[src/rtl/freq_pkg.sv]
// rtl/freq_pkg.sv - shared widths, state encoding and saturation constant for the frequency path
package freq_pkg;

   localparam int FREQ_FW = 18;
   localparam int FREQ_PW = 32;

   typedef enum logic {
      IDLE = 1'b0,
      DIV  = 1'b1
   } freq_state_t;

   localparam logic [FREQ_PW-1:0] PHASE_SAT = '1;

endpackage

[src/rtl/freq_div_step.sv]
// rtl/freq_div_step.sv - one combinational restoring-division step (shift, compare, subtract)
module freq_div_step #(
   parameter int FW = 18
) (
   input  logic [FW:0]   rem,
   input  logic [FW-1:0] divisor,
   output logic [FW:0]   rem_next,
   output logic          q_bit
);

   logic [FW+1:0] rem2;
   logic [FW+1:0] diff;

   // rem < divisor on entry, so rem2 - divisor always fits back into FW+1 bits
   always_comb begin
      rem2     = {rem, 1'b0};
      diff     = rem2 - {2'b00, divisor};
      q_bit    = (rem2 >= {2'b00, divisor});
      rem_next = q_bit ? diff[FW:0] : rem2[FW:0];
   end

endmodule

[src/rtl/freq_to_phase_inc.sv]
// rtl/freq_to_phase_inc.sv - kHz target to NCO phase increment via sequential divider
// Optional round-half-up guard iteration enabled by FREQ_TO_PHASE_ROUND_EN.
module freq_to_phase_inc
   import freq_pkg::*;
#(
   parameter int FW = FREQ_FW,
   parameter int PW = FREQ_PW
) (
   input  logic          clk,
   input  logic          reset,
   input  logic          start,
   input  logic [FW-1:0] target_khz,
   input  logic [FW-1:0] sample_freq,
   output logic [PW-1:0] phase_inc,
   output logic          busy,
   output logic          done,
   output logic          valid,
   output logic          sat,
   output logic          err
);

`ifdef FREQ_TO_PHASE_ROUND_EN
   localparam int ITERS = PW + 1;
`else
   localparam int ITERS = PW;
`endif
   localparam int CW = $clog2(ITERS + 1);
   localparam logic [CW-1:0] LAST = CW'(ITERS - 1);

   freq_state_t   state, state_n;
   logic [FW-1:0] divisor, divisor_n;
   logic [FW:0]   rem, rem_n;
   logic [PW-1:0] quot, quot_n, quot_shift;
   logic [CW-1:0] cnt, cnt_n;
   logic [PW-1:0] phase_n;
   logic          busy_n, done_n, valid_n, sat_n, err_n;
   logic [FW:0]   step_rem;
   logic          step_q;
`ifdef FREQ_TO_PHASE_ROUND_EN
   logic [PW:0]   rounded;
`endif

   freq_div_step #(.FW(FW)) u_step (
      .rem      (rem),
      .divisor  (divisor),
      .rem_next (step_rem),
      .q_bit    (step_q)
   );

   always_ff @(posedge clk) begin
      if (reset) begin
         state     <= IDLE;
         divisor   <= '0;
         rem       <= '0;
         quot      <= '0;
         cnt       <= '0;
         phase_inc <= '0;
         busy      <= 1'b0;
         done      <= 1'b0;
         valid     <= 1'b0;
         sat       <= 1'b0;
         err       <= 1'b0;
      end else begin
         state     <= state_n;
         divisor   <= divisor_n;
         rem       <= rem_n;
         quot      <= quot_n;
         cnt       <= cnt_n;
         phase_inc <= phase_n;
         busy      <= busy_n;
         done      <= done_n;
         valid     <= valid_n;
         sat       <= sat_n;
         err       <= err_n;
      end
   end

   always_comb begin
      state_n    = state;
      divisor_n  = divisor;
      rem_n      = rem;
      quot_n     = quot;
      cnt_n      = cnt;
      phase_n    = phase_inc;
      busy_n     = busy;
      done_n     = 1'b0;
      valid_n    = valid;
      sat_n      = sat;
      err_n      = err;
      quot_shift = {quot[PW-2:0], step_q};
`ifdef FREQ_TO_PHASE_ROUND_EN
      rounded    = {1'b0, quot} + {{PW{1'b0}}, step_q};
`endif

      case (state)
         IDLE: begin
            if (start) begin
               if (sample_freq == '0) begin
                  err_n  = 1'b1;
                  sat_n  = 1'b0;
                  done_n = 1'b1;
               end else if (target_khz >= sample_freq) begin
                  // ratio >= 1 cannot be represented; decided here so the quotient never wraps
                  phase_n = PHASE_SAT;
                  sat_n   = 1'b1;
                  err_n   = 1'b0;
                  valid_n = 1'b1;
                  done_n  = 1'b1;
               end else begin
                  divisor_n = sample_freq;
                  rem_n     = {1'b0, target_khz};
                  quot_n    = '0;
                  cnt_n     = '0;
                  busy_n    = 1'b1;
                  state_n   = DIV;
               end
            end
         end

         DIV: begin
            rem_n = step_rem;
            cnt_n = cnt + CW'(1);
`ifdef FREQ_TO_PHASE_ROUND_EN
            // final pass is the guard bit: it rounds instead of shifting into the quotient
            if (cnt == LAST) begin
               phase_n = rounded[PW] ? PHASE_SAT : rounded[PW-1:0];
               sat_n   = rounded[PW];
               err_n   = 1'b0;
               valid_n = 1'b1;
               done_n  = 1'b1;
               busy_n  = 1'b0;
               state_n = IDLE;
            end else begin
               quot_n = quot_shift;
            end
`else
            quot_n = quot_shift;
            if (cnt == LAST) begin
               phase_n = quot_shift;
               sat_n   = 1'b0;
               err_n   = 1'b0;
               valid_n = 1'b1;
               done_n  = 1'b1;
               busy_n  = 1'b0;
               state_n = IDLE;
            end
`endif
         end

         default: state_n = IDLE;
      endcase
   end

endmodule

[config.mk]
export PLATFORM = asap7
export DESIGN_NAME = freq_to_phase_inc
export DESIGN_NICKNAME = d
export VERILOG_FILES = /design/src/rtl/freq_pkg.sv /design/src/rtl/freq_div_step.sv /design/src/rtl/freq_to_phase_inc.sv
export SDC_FILE = /design/constraint.sdc
export NUM_CORES = 1
export LEC_CHECK = 0
export ABC_AREA = 1
export BUFFER_PORTS_ARGS = -buffer_cell BUFx4_ASAP7_75t_R
export CAP_MARGIN = 0
export CORE_MARGIN = 2.5
export CORE_UTILIZATION = 55
export CORNER = TC
export DETAILED_ROUTE_END_ITERATION = 12
export GPL_TIMING_DRIVEN = 0
export PLACE_DENSITY_LB_ADDON = 0.15
export SLEW_MARGIN = 20
export SYNTH_ARGS = -nofsm -noshare
export SYNTH_HDL_FRONTEND = slang
export SYNTH_HIERARCHICAL = 1
export SYNTH_MINIMUM_KEEP_SIZE = 0
export SYNTH_SLANG_ARGS = --single-unit
export TNS_END_PERCENT = 5
[constraint.sdc]
# times in ps, capacitances in fF
create_clock -name clk -period 900 [get_ports clk]
set_input_delay 225 -clock clk [delete_from_list [all_inputs] [get_ports clk]]
set_output_delay 225 -clock clk [all_outputs]
set_load 1 [all_outputs]
# After elaboration in Yosys (flattened, before gate mapping)
# Index checks and enable logic that the tools add are counted.
[word_totals] regBits=112 elab_cells=76 output_inout_bits=37
[classes] eq_ne=7 n_reduce_logical=6 addsub=2 bitwise_logic=3 n_lt_le_gt_ge=2 muxes=45
[ops] operator="$mux W32" count=4
[ops] operator="$mux W31" count=3
[ops] operator="$mux W19" count=4
[ops] operator="$pmux W32 S2" count=1
[ops] operator="$pmux W31 S2" count=1
[ops] operator="$pmux W19 S2" count=1
[ops] operator="$mux W1" count=21
[ops] operator="$ge A20 B18 Y1" count=1
[ops] operator="$sub A19 B18 Y19" count=1
[ops] operator="$ge A18 B18 Y1" count=1
[ops] operator="$logic_not A18 Y1" count=1
[ops] operator="$mux W6" count=3
[ops] operator="$pmux W1 S2" count=6
[ops] operator="$pmux W6 S2" count=1
[ops] operator="$reduce_and A4 Y1" count=3
[ops] operator="$ne A2 B2 Y1 const B" count=4
[ops] operator="$add A6 B1 Y6 const B" count=1
[ops] operator="$eq A6 B5 Y1 const B" count=1
[ops] operator="$reduce_and A3 Y1" count=2
[ops] operator="$ne A3 B3 Y1 const B" count=1
[ops] operator="$not A1 Y1" count=3
[ops] operator="$ne A2 B1 Y1 const B" count=1

# Longest topological paths before layout
# Gate-level depths: netlist of the first run.
[depth] word_depth=5 mapped_depth=15 mapped_depth_nobuf=14

# Modules after synthesis
# The synthesis of the first run kept the hierarchy.
[modules_own_cells] module="freq_to_phase_inc" area_per_inst_um2=97.424 cells_per_inst=768 instances=1
[modules_own_cells] module="freq_div_step" area_per_inst_um2=27.148 cells_per_inst=259 instances=1

# Worst setup path after synthesis of the first run
# Ideal clock, no wire load.
[synth_path] path_kind="input to register" start="input port sample_freq[9]" end="register rem[11]" setup_slack_ps=426.2 t_arrival_ps=453.5 stages=10 path_cell_list="BUFx6f > XNOR2x1 > NAND2x2 > NOR2x2 > AOI21x1 > AOI21x1 > OAI21x1 > BUFx6f > AOI21x1 > NOR2x2"
[synth_via] elab_chain_cells=3
[synth_rtl] item="from (decl)" line_no="freq_to_phase_inc.sv:13" source="input logic [FW-1:0] sample_freq,"
[synth_rtl] item="$ge A18 B18 Y1 or $logic_not A18 Y1 (tied branches)" line_no="freq_to_phase_inc.sv:102, freq_to_phase_inc.sv:98"
[synth_rtl] item="$ne A2 B2 Y1 (no line)"
[synth_rtl] item="$reduce_and A3 Y1 (no line) *"
[synth_rtl] item="to (signal assigned)" line_no="freq_to_phase_inc.sv:66" source="rem <= rem_n;"
[synth_rtl] item="to (decl)" line_no="freq_to_phase_inc.sv:32" source="logic [FW:0] rem, rem_n;"
# Every way passes the cells marked *; elsewhere a longest branch is shown, timed or not.
# A chain may end at the register's enable or synchronous reset.

# Worst setup path in the final report of the first run
[layout_path] start="input port sample_freq[17]" end="register rem[15]"
# Same word-level chain as after synthesis.

==> summary.md, run 1 <==
| Metric | Value |
|---|---|
| Crit-path slowest cell | OAI21x1 |
| Placer Congestion | 0.5520 |
| Worst skew pair latency | 73 ps |
| Power per cell area | 4129 mW/mm^2 |
| Full die area | 402.0 sq um |
| Gr ovfl total | 0 |
| Period utilization | 50.53% |
| Multi-input gate area | 78.03 sq um |
| Root buf cell | BUFx4 |
| Post-Synthesis Cells | 1027 |
| DIE WIDTH | 20.05 um |
| Crit. End Element | flip-flop |
| Worst EP arrival | 512 ps |
| Final cell count without fillers | 1222 |
| Drt wl/cell | 1.967 um |
| CTS max path bufs | 2 |
| Yosys warns | 33 |
| Initial Util | 57.12% |
| I/O Buffers | 71 |
| Post-layout min period | 454.8 ps |
| GRT Util Overall | 7.247% |
| Largest net degree at the start of global routing | 22 |
| F_max | 2.199 GHz |
| Layout cell share with drive strength beyond 1 | 30.52% |
| Final hold vios | 0 |
| LEAKAGE | 118.9 nW |
| Post-CTS resize count | 0 |
| Area of the mapped netlist | 124.6 sq um |
| Final ANT Viol Nets | 0 |
| Avg Synthesized Cell Area | 0.1213 sq um |
| Clock sinks | 112 |
| Ys flop type | DFFHQNx1 |
| Finished Core Util | 63.08% |
| Std-Cell Rows | 54 |
| TritonCTS clock tree | built |
| Critical path, cell by cell | BUFx4 > XNOR2x1 > NAND2x2 > NOR2x2 > NAND3x1 > AOI21x1 > OAI21x1 > BUFx6f > AOI21x1 > NOR2x2 |
| Antenna Cells | 0 |
| Syn-to-layout area delta | 10.44% |
| Slew margin rel. | 61.83% |
| Routed via count | 8154 |
| Global-route wire length before repair | 3833 um |
| Async SR Flop Fraction | 0% |
| M3 GRT Util | 13.86% |
| Post-synthesis sequential area ratio | 26.22% |
| DR pass1 iterations | 3 |
| Post-CTS Hold Fix Bufs | 0 |
| Post-CTS Setup Inserts | 0 |
| RSZ-0062 raised after global routing | false |
| Max-Cap Viols | 0 |
| Vias in the first global route | 7555 |
| Netlist cell types | 38 |
| Worst IR Drop VDD | 1.413 mV |
| Clock Skews | 7.363 ps |
| Fin. max-slew vios | 0 |
| Residual DRC | 0 |
| Ports | 76 |
| Net Count, Synth | 1067 |
| Synth Register Bits | 112 |
| Fin Setup TNS | 0 ps |
| Grt peak-use layer | M2 |
| Htree depth | 3 |
| DP Wirelength | 1941 um |
| CORE AREA | 218.1 sq um |
| Req. time, crit path | 957 ps |
| Max incr delay on CP | 62 ps |
| FF+latch area | 32.66 sq um |
| Nets@finish | 1149 |
| Kind of critical path | primary input to flip-flop |
| CTS buffer count | 9 |
| Initial DRC count | 126 |
| Routed vias/inst | 6.673 |
| Worst-margin pin slew | 122.1 ps |
| GR Util M4 | 1.815% |
| Placed insts | 1206 |
| Die H | 20.05 um |
| Routed wire length | 2404 um |
| Worst Hold Class | flip-flop to flip-flop |
| Final setup vio count | 0 |
| Layout fillers | 1189 |
| Largest fanout on the critical path | 10 |
| Status | complete, no violations |
| Clock Pin Slew Worst Setup and Hold Paths | 39 ps |
| GR Layer Usage M2 | 18.04% |
| Crit path launch type | primary input |
cell type report:
cell class                 count  area share [%]
multi-input combinational    680           56.72
sequential                   112           23.74
inverter                     181           5.892
timing repair buffer          71           5.267
buffer                        54           4.197
tap                          108           2.289
clock inverter                 6           1.145
clock buffer                  10          0.7524
critical path, delay by kind of cell:
kind | cells | cell delay [ps]
compound gates | 3 | 106
buf+inv | 2 | 73
xor+xnor | 1 | 26
simple gates | 4 | 75
synthesized netlist by cell type (3+ instances only):
cell type    n  area [sq um]
AND2x2      32         2.799
AND2x4      29         4.228
AND3x1       4        0.3499
AO21x1      10        0.8748
AOI211x1     3        0.5249
AOI21x1    113         13.18
BUFx12f      3        0.7873
BUFx2       21         1.531
BUFx3       14         1.225
BUFx6f      13         1.895
DFFHQNx1   112         32.66
INVx1      173         7.567
INVx2        5        0.2916
NAND2x1    100         8.748
NAND2x2     10         1.458
NAND3x1     38         6.094
NOR2x1      97         8.486
NOR2x2      14         2.041
OA211x2     31         3.616
OA21x2      21         2.143
OAI21x1    107         12.48
OR2x2        4        0.3499
OR3x1        5        0.4374
XNOR2x1      5        0.8748
XNOR2x2     19         3.047
XOR2x2      28         4.491
power by group:
part	leakage (nW)	internal [mW]	total, mW	switching (mW)
combinational	91.6	0.131	0.307	0.175
clock	2.31	0.0264	0.0858	0.0594
sequential	25.1	0.169	0.175	0.00608
sequential cells by signal (all words and copies together) (netlist names):
signal,cells
phase_inc,32
rem,19
quot,31
err,1
state,1
done,1
divisor,18
sat,1
valid,1
busy,1
cnt,6
per-layer routing:
metal | part of all wire [%] | wire (um)
M7 | 0 | 0
M6 | 0 | 0
M5 | 1.9 | 46
M4 | 6.2 | 148
M3 | 46 | 1109
M2 | 46 | 1098
logic make-up (layout without fill, tap and decap cells):
family / Yosys count / in the layout / share of synthesized area (%)
flip-flops: 112 / 112 / 26.22
XOR/XNOR: 53 / 53 / 6.894
buffers and inverters: 235 / 322 / 11.14
adder cells (fa/ha/maj): 2 / 2 / 0.2692
AND/OR/NAND/NOR: 338 / 338 / 28.90
AO/OA/AOI/OAI: 287 / 287 / 26.58
layout by cell type, fill, tap and decap left out, types with 31 or more instances in the layout:
master / netlist / layout
NAND3x1: 38 / 38
INVx1: 173 / 173
NOR2x1: 97 / 97
NAND2x1: 100 / 100
AND2x2: 32 / 32
OAI21x1: 107 / 107
OA211x2: 31 / 31
BUFx4: 1 / 81
DFFHQNx1: 112 / 112
AOI21x1: 113 / 113
worst paths after layout:
kind	cells after the start	end	startpoint	slack (ps)
worst min-delay path	3	phase_inc[7]$_SDFFE_PP0P_	quot[6]$_SDFFE_PP0P_	64
worst max-delay path	10	rem[15]$_SDFFE_PP0P_	sample_freq[17]	445
worst min register to register	3	phase_inc[7]$_SDFFE_PP0P_	quot[6]$_SDFFE_PP0P_	64
worst max register to register	14	rem[10]$_SDFFE_PP0P_	divisor[1]$_SDFFE_PP0P_	494
per-stage QoR:
step                      hold slack [ps]  setup WS (ps)  cell area (sq um)  power [mW]
after floorplan                     61.69          426.2              124.6      0.4504
after global placement              64.96          368.4              135.0      0.4881
after detailed placement            65.59          368.4              135.0      0.4895
after CTS                           63.37          448.4              137.6      0.5701
after global routing                67.53          440.7              137.6      0.5889
final                               63.53          445.2              137.6      0.5681
Note: power is estimated with default switching activity, not from simulation.
==> inputs of run 2 (changes only) <==
clock period = 370 ps   (was 900 ps; I/O delays follow)
==> summary.md, run 2 (synthesis gave the netlist of run 1 again) <==
| Metric | Value |
|---|---|
| Status | complete, no violations |
| Cell Int Power | 850.0 uW (+160%) |
| Gr ovfl total | 0 (unchanged) |
| R2R Path End | quot[0]$_SDFFE_PP0P_ |
| Kind of critical path | flip-flop to flip-flop |
| Largest fanout on the critical path | 10 (unchanged) |
| DP Wirelength | 1941 um (unchanged) |
| Drt wl/cell | 1.947 um (-1.0%) |
| Final cell count without fillers | 1270 (+3.9%) |
| DIE WIDTH | 20.05 um (unchanged) |
| Clock Skews | 7.002 ps (-0.3611 ps) |
| Nets@finish | 1197 (+4.2%) |
| Req. time, crit path | 439 ps (-518 ps) |
| GRT Util Overall | 7.277% (+0.030 points) |
| Crit. End Element | flip-flop |
| CTS buffer count | 9 (unchanged) |
| Post-CTS Hold Fix Bufs | 0 (unchanged) |
| Hold Path Origin | sample_freq[5] |
| R2R cell count | 12 (-2) |
| Full die area | 402.0 sq um (unchanged) |
| Layout fillers | 1189 (unchanged) |
| M3 GRT Util | 13.94% (+0.087 points) |
| Die H | 20.05 um (unchanged) |
| Worst Hold Class | primary input to flip-flop |
| Fin. max-slew vios | 0 (unchanged) |
| Max reg flops | 32 (unchanged) |
| Post-layout min period | 364.3 ps |
| Syn-to-layout area delta | 14.49% |
| Total power | 1.459 mW (+160%) |
| Most common cell after layout, fill and taps aside | INVx1 |
| Worst r2r src | rem[12]$_SDFFE_PP0P_ |
| Period utilization | 98.46% |
| Max-Cap Viols | 0 (unchanged) |
| Slew margin rel. | 61.61% (-0.22 points) |
| Routed vias/inst | 6.641 (-0.48%) |
| TritonCTS clock tree | built |
| GR Util M4 | 1.815% (unchanged) |
| CTS max path bufs | 2 (unchanged) |
| DR pass1 iterations | 3 (unchanged) |
| Ports | 76 (unchanged) |
| Grt peak-use layer | M2 |
| Logic gate share of total power | 56.3% (+2.3 points) |
| Worst skew pair latency | 72 ps (about the same) |
| Commonest cells after routing, fill and taps aside | 141 x INVx1, 113 x AOI21x1, 112 x DFFHQNx1, 107 x OAI21x1, 99 x NAND2x1 |
| Global-route wire length before repair | 3851 um (+0.47%) |
| Top flop regs | phase_inc x32, quot x31, rem x19 |
| Switch Pwr | 608.9 uW (+150%) |
| F_max | 2.745 GHz |
| Worst-margin pin slew | 122.8 ps (+0.6910 ps) |
| Clock share of power | 14.2% (-0.9 points) |
| Htree depth | 3 (unchanged) |
| Placer Congestion | 0.5520 (unchanged) |
| R2r setup slk | 6 ps (-488 ps) |
| Crit path launch type | flip-flop |
| Worst EP arrival | 433 ps (-78 ps) |
| Routed via count | 8434 (+3.4%) |
| Post-route cell area | 142.6 sq um (+3.7%) |
| M2 WL | 1086 um (-1.1%) |
| Clock sinks | 112 (unchanged) |
| Largest register by flop count | phase_inc |
| Initial Util | 57.12% (unchanged) |
| Placed cell areas | 135.0 sq um (unchanged) |
| Largest net degree at the start of global routing | 22 (unchanged) |
| Routed wire length | 2473 um (+2.9%) |
| I/O Buffers | 71 (unchanged) |
| Fin Setup TNS | 0 ps (unchanged) |
| Antenna Cells | 0 (unchanged) |
| CORE AREA | 218.1 sq um (unchanged) |
| M3 Wirelength | 1159 um (+4.5%) |
| GR Layer Usage M2 | 18.09% (+0.051 points) |
| Final ANT Viol Nets | 0 (unchanged) |
| Layout cell share with drive strength beyond 1 | 36.57% (+6.1 points) |
| Clock Pin Slew Worst Setup and Hold Paths | 38 ps (about the same) |
| Hold slack | 40.47 ps (-23.06 ps) |
| Vias in the first global route | 7595 (+0.53%) |
| Worst hold path cell count | 3 (unchanged) |
| Final hold vios | 0 (unchanged) |
| Switching Share | 41.73% (-0.68 points) |
| Worst IR Drop VDD | 3.342 mV (+140%) |
| RSZ-0062 raised after global routing | true |
| Power per cell area | 10230 mW/mm^2 (+150%) |
| Final setup vio count | 0 (unchanged) |
| Root buf cell | BUFx4 |
| Wire length on M4 | 180 um (+22%) |
| Residual DRC | 0 (unchanged) |
| LEAKAGE | 126.5 nW (+6.4%) |
| Initial DRC count | 111 (-12%) |
| Std-Cell Rows | 54 (unchanged) |
| Placed insts | 1206 (unchanged) |
| Seq pwr share | 29.4% (-1.5 points) |
| WHS Endpoint | divisor[5]$_SDFFE_PP0P_ |
-- run 2: cell count changes in the layout (fill, tap and decap cells not counted), moves of 4 or more --
cell and delta:
BUFx3 +46, INVx1 -32, INVx2 +32, NOR2x1 -4
NOR2x2 +4
-- run 2: cell type report --
class / count / area, sq um / share of cell area, %
Timing Repair Buffer: 119 / 11.53 / 8.086
Tap cell: 108 / 3.149 / 2.208
Buffer: 54 / 5.774 / 4.048
Multi-Input combinational cell: 680 / 78.32 / 54.92
Clock inverter: 6 / 1.575 / 1.104
Sequential cell: 112 / 32.66 / 22.90
Clock buffer: 10 / 1.035 / 0.7258
Inverter: 181 / 8.573 / 6.011
-- run 2: through the flow --
stage | utilization, % | worst slack, ps
final | 65.40 | 5.688
after global routing | 65.40 | -8.287
after CTS | 63.44 | 0.1128
after detailed placement | 61.89 | -31.41
after global placement | 61.89 | -30.82
after floorplan | - | 0.4355
-- run 2: repair_timing --
item                       4_1_cts  5_1_grt
resized for setup               12       26
setup endpoints to repair       20       19
gates cloned                     0        1
setup buffers                    7       40
pin swaps                        4       19
-- run 2: worst max path at each step --
stage	startpoint	end	cells past startpoint
global route	divisor[1]$_SDFFE_PP0P_	rem[15]$_SDFFE_PP0P_	15
floorplan	divisor[1]$_SDFFE_PP0P_	rem[13]$_SDFFE_PP0P_	14
finish	rem[12]$_SDFFE_PP0P_	quot[0]$_SDFFE_PP0P_	12
CTS	rem[10]$_SDFFE_PP0P_	quot[0]$_SDFFE_PP0P_	12
detailed placement	divisor[1]$_SDFFE_PP0P_	rem[10]$_SDFFE_PP0P_	14
global placement	divisor[1]$_SDFFE_PP0P_	rem[12]$_SDFFE_PP0P_	14
-- run 2: per-layer routing --
layer  vias to the layer above  part of all wire, %
M1                        3471                    -
M5                           0                  1.9
M2                        4605                   44
M3                         312                   47
M6                           0                    0
M7                           -                    0
M4                          46                  7.3
-- run 2: critical path: stages (launching register included) --
cell      delay (ps)
DFFHQNx1          58
INVx2             20
XNOR2x2           44
NAND2x2           16
NOR2x1            18
NAND2x1           18
OAI21x1           13
AOI21x1           26
NAND2x2           29
BUFx12f           30
OR2x2             29
OA211x2           37
AND2x2            21
-- run 2: power groups by stage --
stage / Sequential [mW] / Combinational [mW] / Clock, mW
2_1_floorplan: 0.442 / 0.654 / 0
3_3_place_gp: 0.443 / 0.744 / 0
3_5_place_dp: 0.443 / 0.747 / 0
4_1_cts: 0.428 / 0.761 / 0.210
5_1_grt: 0.431 / 0.859 / 0.221
6_report: 0.429 / 0.822 / 0.208
==> inputs of run 3 (changes only) <==
SYNTH_HIERARCHICAL = not set   (was 1)
SYNTH_MINIMUM_KEEP_SIZE = not set   (was 0)
==> summary.md, run 3 <==
| Metric | Value |
|---|---|
| Status | complete, no violations |
| DP Wirelength | 1727 um (-11%) |
| Largest fanout on the critical path | 10 (unchanged) |
| Commonest cells in the netlist | 137 x AOI21x1, 116 x INVx1, 112 x DFFHQNx1 |
| Post-route cell area | 120.0 sq um (-16%) |
| Routed via count | 7173 (-15%) |
| Net Count, Synth | 893 (-16%) |
| Layout fillers | 1050 (-12%) |
| Vias in the first global route | 6556 (-14%) |
| Req. time, crit path | 430 ps (-9 ps) |
| Crit-path slowest cell | DFFHQNx1 |
| Die H | 18.90 um (-5.7%) |
| Final hold vios | 0 (unchanged) |
| Htree depth | 3 (unchanged) |
| Crit path launch type | flip-flop |
| Slew margin rel. | 74.88% (+13 points) |
| M3 Wirelength | 981 um (-15%) |
| DIE WIDTH | 18.90 um (-5.7%) |
| R2R cell count | 10 (-2) |
| Area of the mapped netlist | 106.3 sq um (-15%) |
| Top flop regs | phase_inc x32, quot x31, rem x19 |
| Yosys top cell by area | DFFHQNx1 |
| Power per cell area | 10040 mW/mm^2 (-1.8%) |
| Global-route wire length before repair | 3370 um (-12%) |
| Clock sinks | 112 (unchanged) |
| Crit. End Element | flip-flop |
| Most numerous cell in the Yosys netlist | AOI21x1 |
| DR pass1 iterations | 3 (unchanged) |
| CORE AREA | 186.6 sq um (-14%) |
| Syn-to-layout area delta | 12.86% |
| Worst hold path cell count | 3 (unchanged) |
| Worst Hold Class | primary input to flip-flop |
| Initial DRC count | 66 (-41%) |
| CTS max path bufs | 2 (unchanged) |
| Worst skew pair latency | 72 ps (about the same) |
| F_max | 2.804 GHz (+2.2%) |
| Gr ovfl total | 0 (unchanged) |
| Ys flop type | DFFHQNx1 |
| Post-synthesis sequential area ratio | 30.71% (+4.5 points) |
| Synth Register Bits | 112 (unchanged) |
| Async SR Flop Fraction | 0% (unchanged) |
| Largest register by flop count | phase_inc |
| Worst-margin pin slew | 80.39 ps (-42.45 ps) |
| Residual DRC | 0 (unchanged) |
| Routed wire length | 2154 um (-13%) |
| Max incr delay on CP | 79 ps (+21 ps) |
| Post-layout min period | 356.6 ps (-7.727 ps) |
| Most common cell after layout, fill and taps aside | AOI21x1 |
| Top-area cell type share of the netlist area | 30.71% (+4.5 points) |
| Root buf cell | BUFx4 |
| Avg Synthesized Cell Area | 0.1247 sq um (+2.8%) |
| Ports | 76 (unchanged) |
| Layout cell share with drive strength beyond 1 | 26.05% (-11 points) |
| Netlist cell types | 34 (-11%) |
| Critical path, cell by cell | FAx1 > INVx1 > AOI21x1 > OAI21x1 > AOI21x1 > OAI21x1 > BUFx6f > NOR2x2 > AO21x1 > NOR2x1 |
| Drt wl/cell | 2.055 um (+5.6%) |
| DP Worst Slack | -77.29 ps (-45.88 ps) |
| Std-Cell Rows | 50 (-7.4%) |
| Commonest cells after routing, fill and taps aside | 137 x AOI21x1, 113 x INVx1, 112 x DFFHQNx1, 101 x NAND2x1, 84 x BUFx4 |
| Clock Pin Slew Worst Setup and Hold Paths | 36 ps (-2 ps) |
| Nets@finish | 983 (-18%) |
| Placed cell areas | 116.9 sq um (-13%) |
| TritonCTS clock tree | built |
| Yosys warns | 1 (-97%) |
| LEAKAGE | 93.07 nW (-26%) |
| Fin. max-slew vios | 0 (unchanged) |
| GRT Util Overall | 7.290% (+0.013 points) |
| Antenna Cells | 0 (unchanged) |
| Placer Congestion | 0.5604 (+1.5%) |
| Final Worst Setup Slack | 13.41 ps (+7.727 ps) |
| Worst EP arrival | 416 ps (-17 ps) |
| Largest net degree at the start of global routing | 22 (unchanged) |
| I/O Buffers | 75 (+5.6%) |
| Final ANT Viol Nets | 0 (unchanged) |
| Max reg flops | 32 (unchanged) |
| Worst IR Drop VDD | 3.151 mV (-5.7%) |
| Max-Cap Viols | 0 (unchanged) |
| Routed vias/inst | 6.844 (+3.1%) |
| Full die area | 357.4 sq um (-11%) |
| Hold slack | 50.58 ps (+10.11 ps) |
| M2 WL | 922 um (-15%) |
| Top cells by area, synth | DFFHQNx1 31%, AOI21x1 15%, NAND2x1 8.3%, OAI21x1 5.6%, NOR2x1 5.2% |
| Initial Util | 56.98% (-0.14 points) |
| Kind of critical path | flip-flop to flip-flop |
| Final setup vio count | 0 (unchanged) |
| Period utilization | 96.37% (-2.1 points) |
| Wire length on M4 | 194 um (+7.8%) |
| Clock Skews | 6.428 ps (-0.5741 ps) |
| CTS buffer count | 9 (unchanged) |
| Post-CTS Hold Fix Bufs | 0 (unchanged) |
| Post-Synthesis Cells | 853 (-17%) |
run 3: cell count changes after synthesis, sizes merged, moves of 24 or more:
cell	before	now
AO21	10	53
NOR2	111	67
OAI21	107	51
AND2	61	24
INV	181	121
AOI211	3	31
OA211	31	0
NAND3	40	1
AOI21	113	137
run 3: worst max-delay path: cells and delay by family (launching register included):
family                     cells  cell delay (ps)
buffers and inverters          2               50
AOI/OAI and AO/OA              5              123
adders and majority gates      1               45
DFF                            1               79
and+or+nand+nor                2               44
run 3: logic make-up (layout without fill, tap and decap cells):
family	after synthesis	count (layout)	share of synthesized area (%)
fa+ha+maj	5	5	0.6856
xor+xnor	42	42	6.431
simple gates	237	237	21.27
buf+inv	166	261	8.762
compound gates	291	291	32.14
flops	112	112	30.71
run 3: final cells by class:
type | count | area, sq um | area share, %
Buffer | 45 | 3.980 | 3.317
Clock buffer | 10 | 1.035 | 0.8626
Clock inverter | 6 | 1.502 | 1.251
Inverter | 121 | 5.438 | 4.532
Multi-Input combinational cell | 575 | 64.41 | 53.68
Sequential cell | 112 | 32.66 | 27.21
Tap cell | 100 | 2.916 | 2.430
Timing Repair Buffer | 79 | 8.063 | 6.719
run 3: power by group:
part	internal [mW]	switching, mW	leakage [nW]
clock	0.0634	0.140	2.27
combinational	0.233	0.319	65.6
sequential	0.421	0.0288	25.2
total	0.717	0.488	93.1
run 3: worst paths after layout:
kind | startpoint | end | slack, ps
worst max-delay path | divisor[1]$_SDFFE_PP0P_ | phase_inc[0]$_SDFFE_PP0P_ | 13
worst max register to register | divisor[1]$_SDFFE_PP0P_ | phase_inc[0]$_SDFFE_PP0P_ | 13
worst min-delay path | sample_freq[9] | divisor[9]$_SDFFE_PP0P_ | 51
worst min register to register | phase_inc[31]$_SDFFE_PP0P_ | phase_inc[31]$_SDFFE_PP0P_ | 52
run 3: repair_timing:
| action | 4_1_cts | 5_1_grt |
|---|---|---|
| resized for setup | 3 | 4 |
| endpoints found under the setup margin | 20 | 35 |
| setup buffers | 2 | 2 |
| pin swaps | 1 | 1 |
run 3: through the flow:
step | util, % | instances | TNS [ps] | total power, mW
after detailed placement | 62.64 | 1028 | -3382 | 1.014
final | 64.30 | 1048 | 0 | 1.205
after CTS | 64.16 | 1046 | -2.397 | 1.210
after global placement | 62.64 | 1028 | -3279 | 1.011
after floorplan | - | 853 | 0 | 0.9162
after global routing | 64.30 | 1048 | -0.01871 | 1.247
run 3: per-layer routing:
metal | track usage [%] | up-vias | part of all wire, %
M5 | 1.659 | 0 | 2.6
M7 | 0 | - | 0
M6 | 0 | 0 | 0
M2 | 17.35 | 3868 | 43
M3 | 13.82 | 331 | 46
M4 | 2.575 | 46 | 9.0
M1 | - | 2928 | -
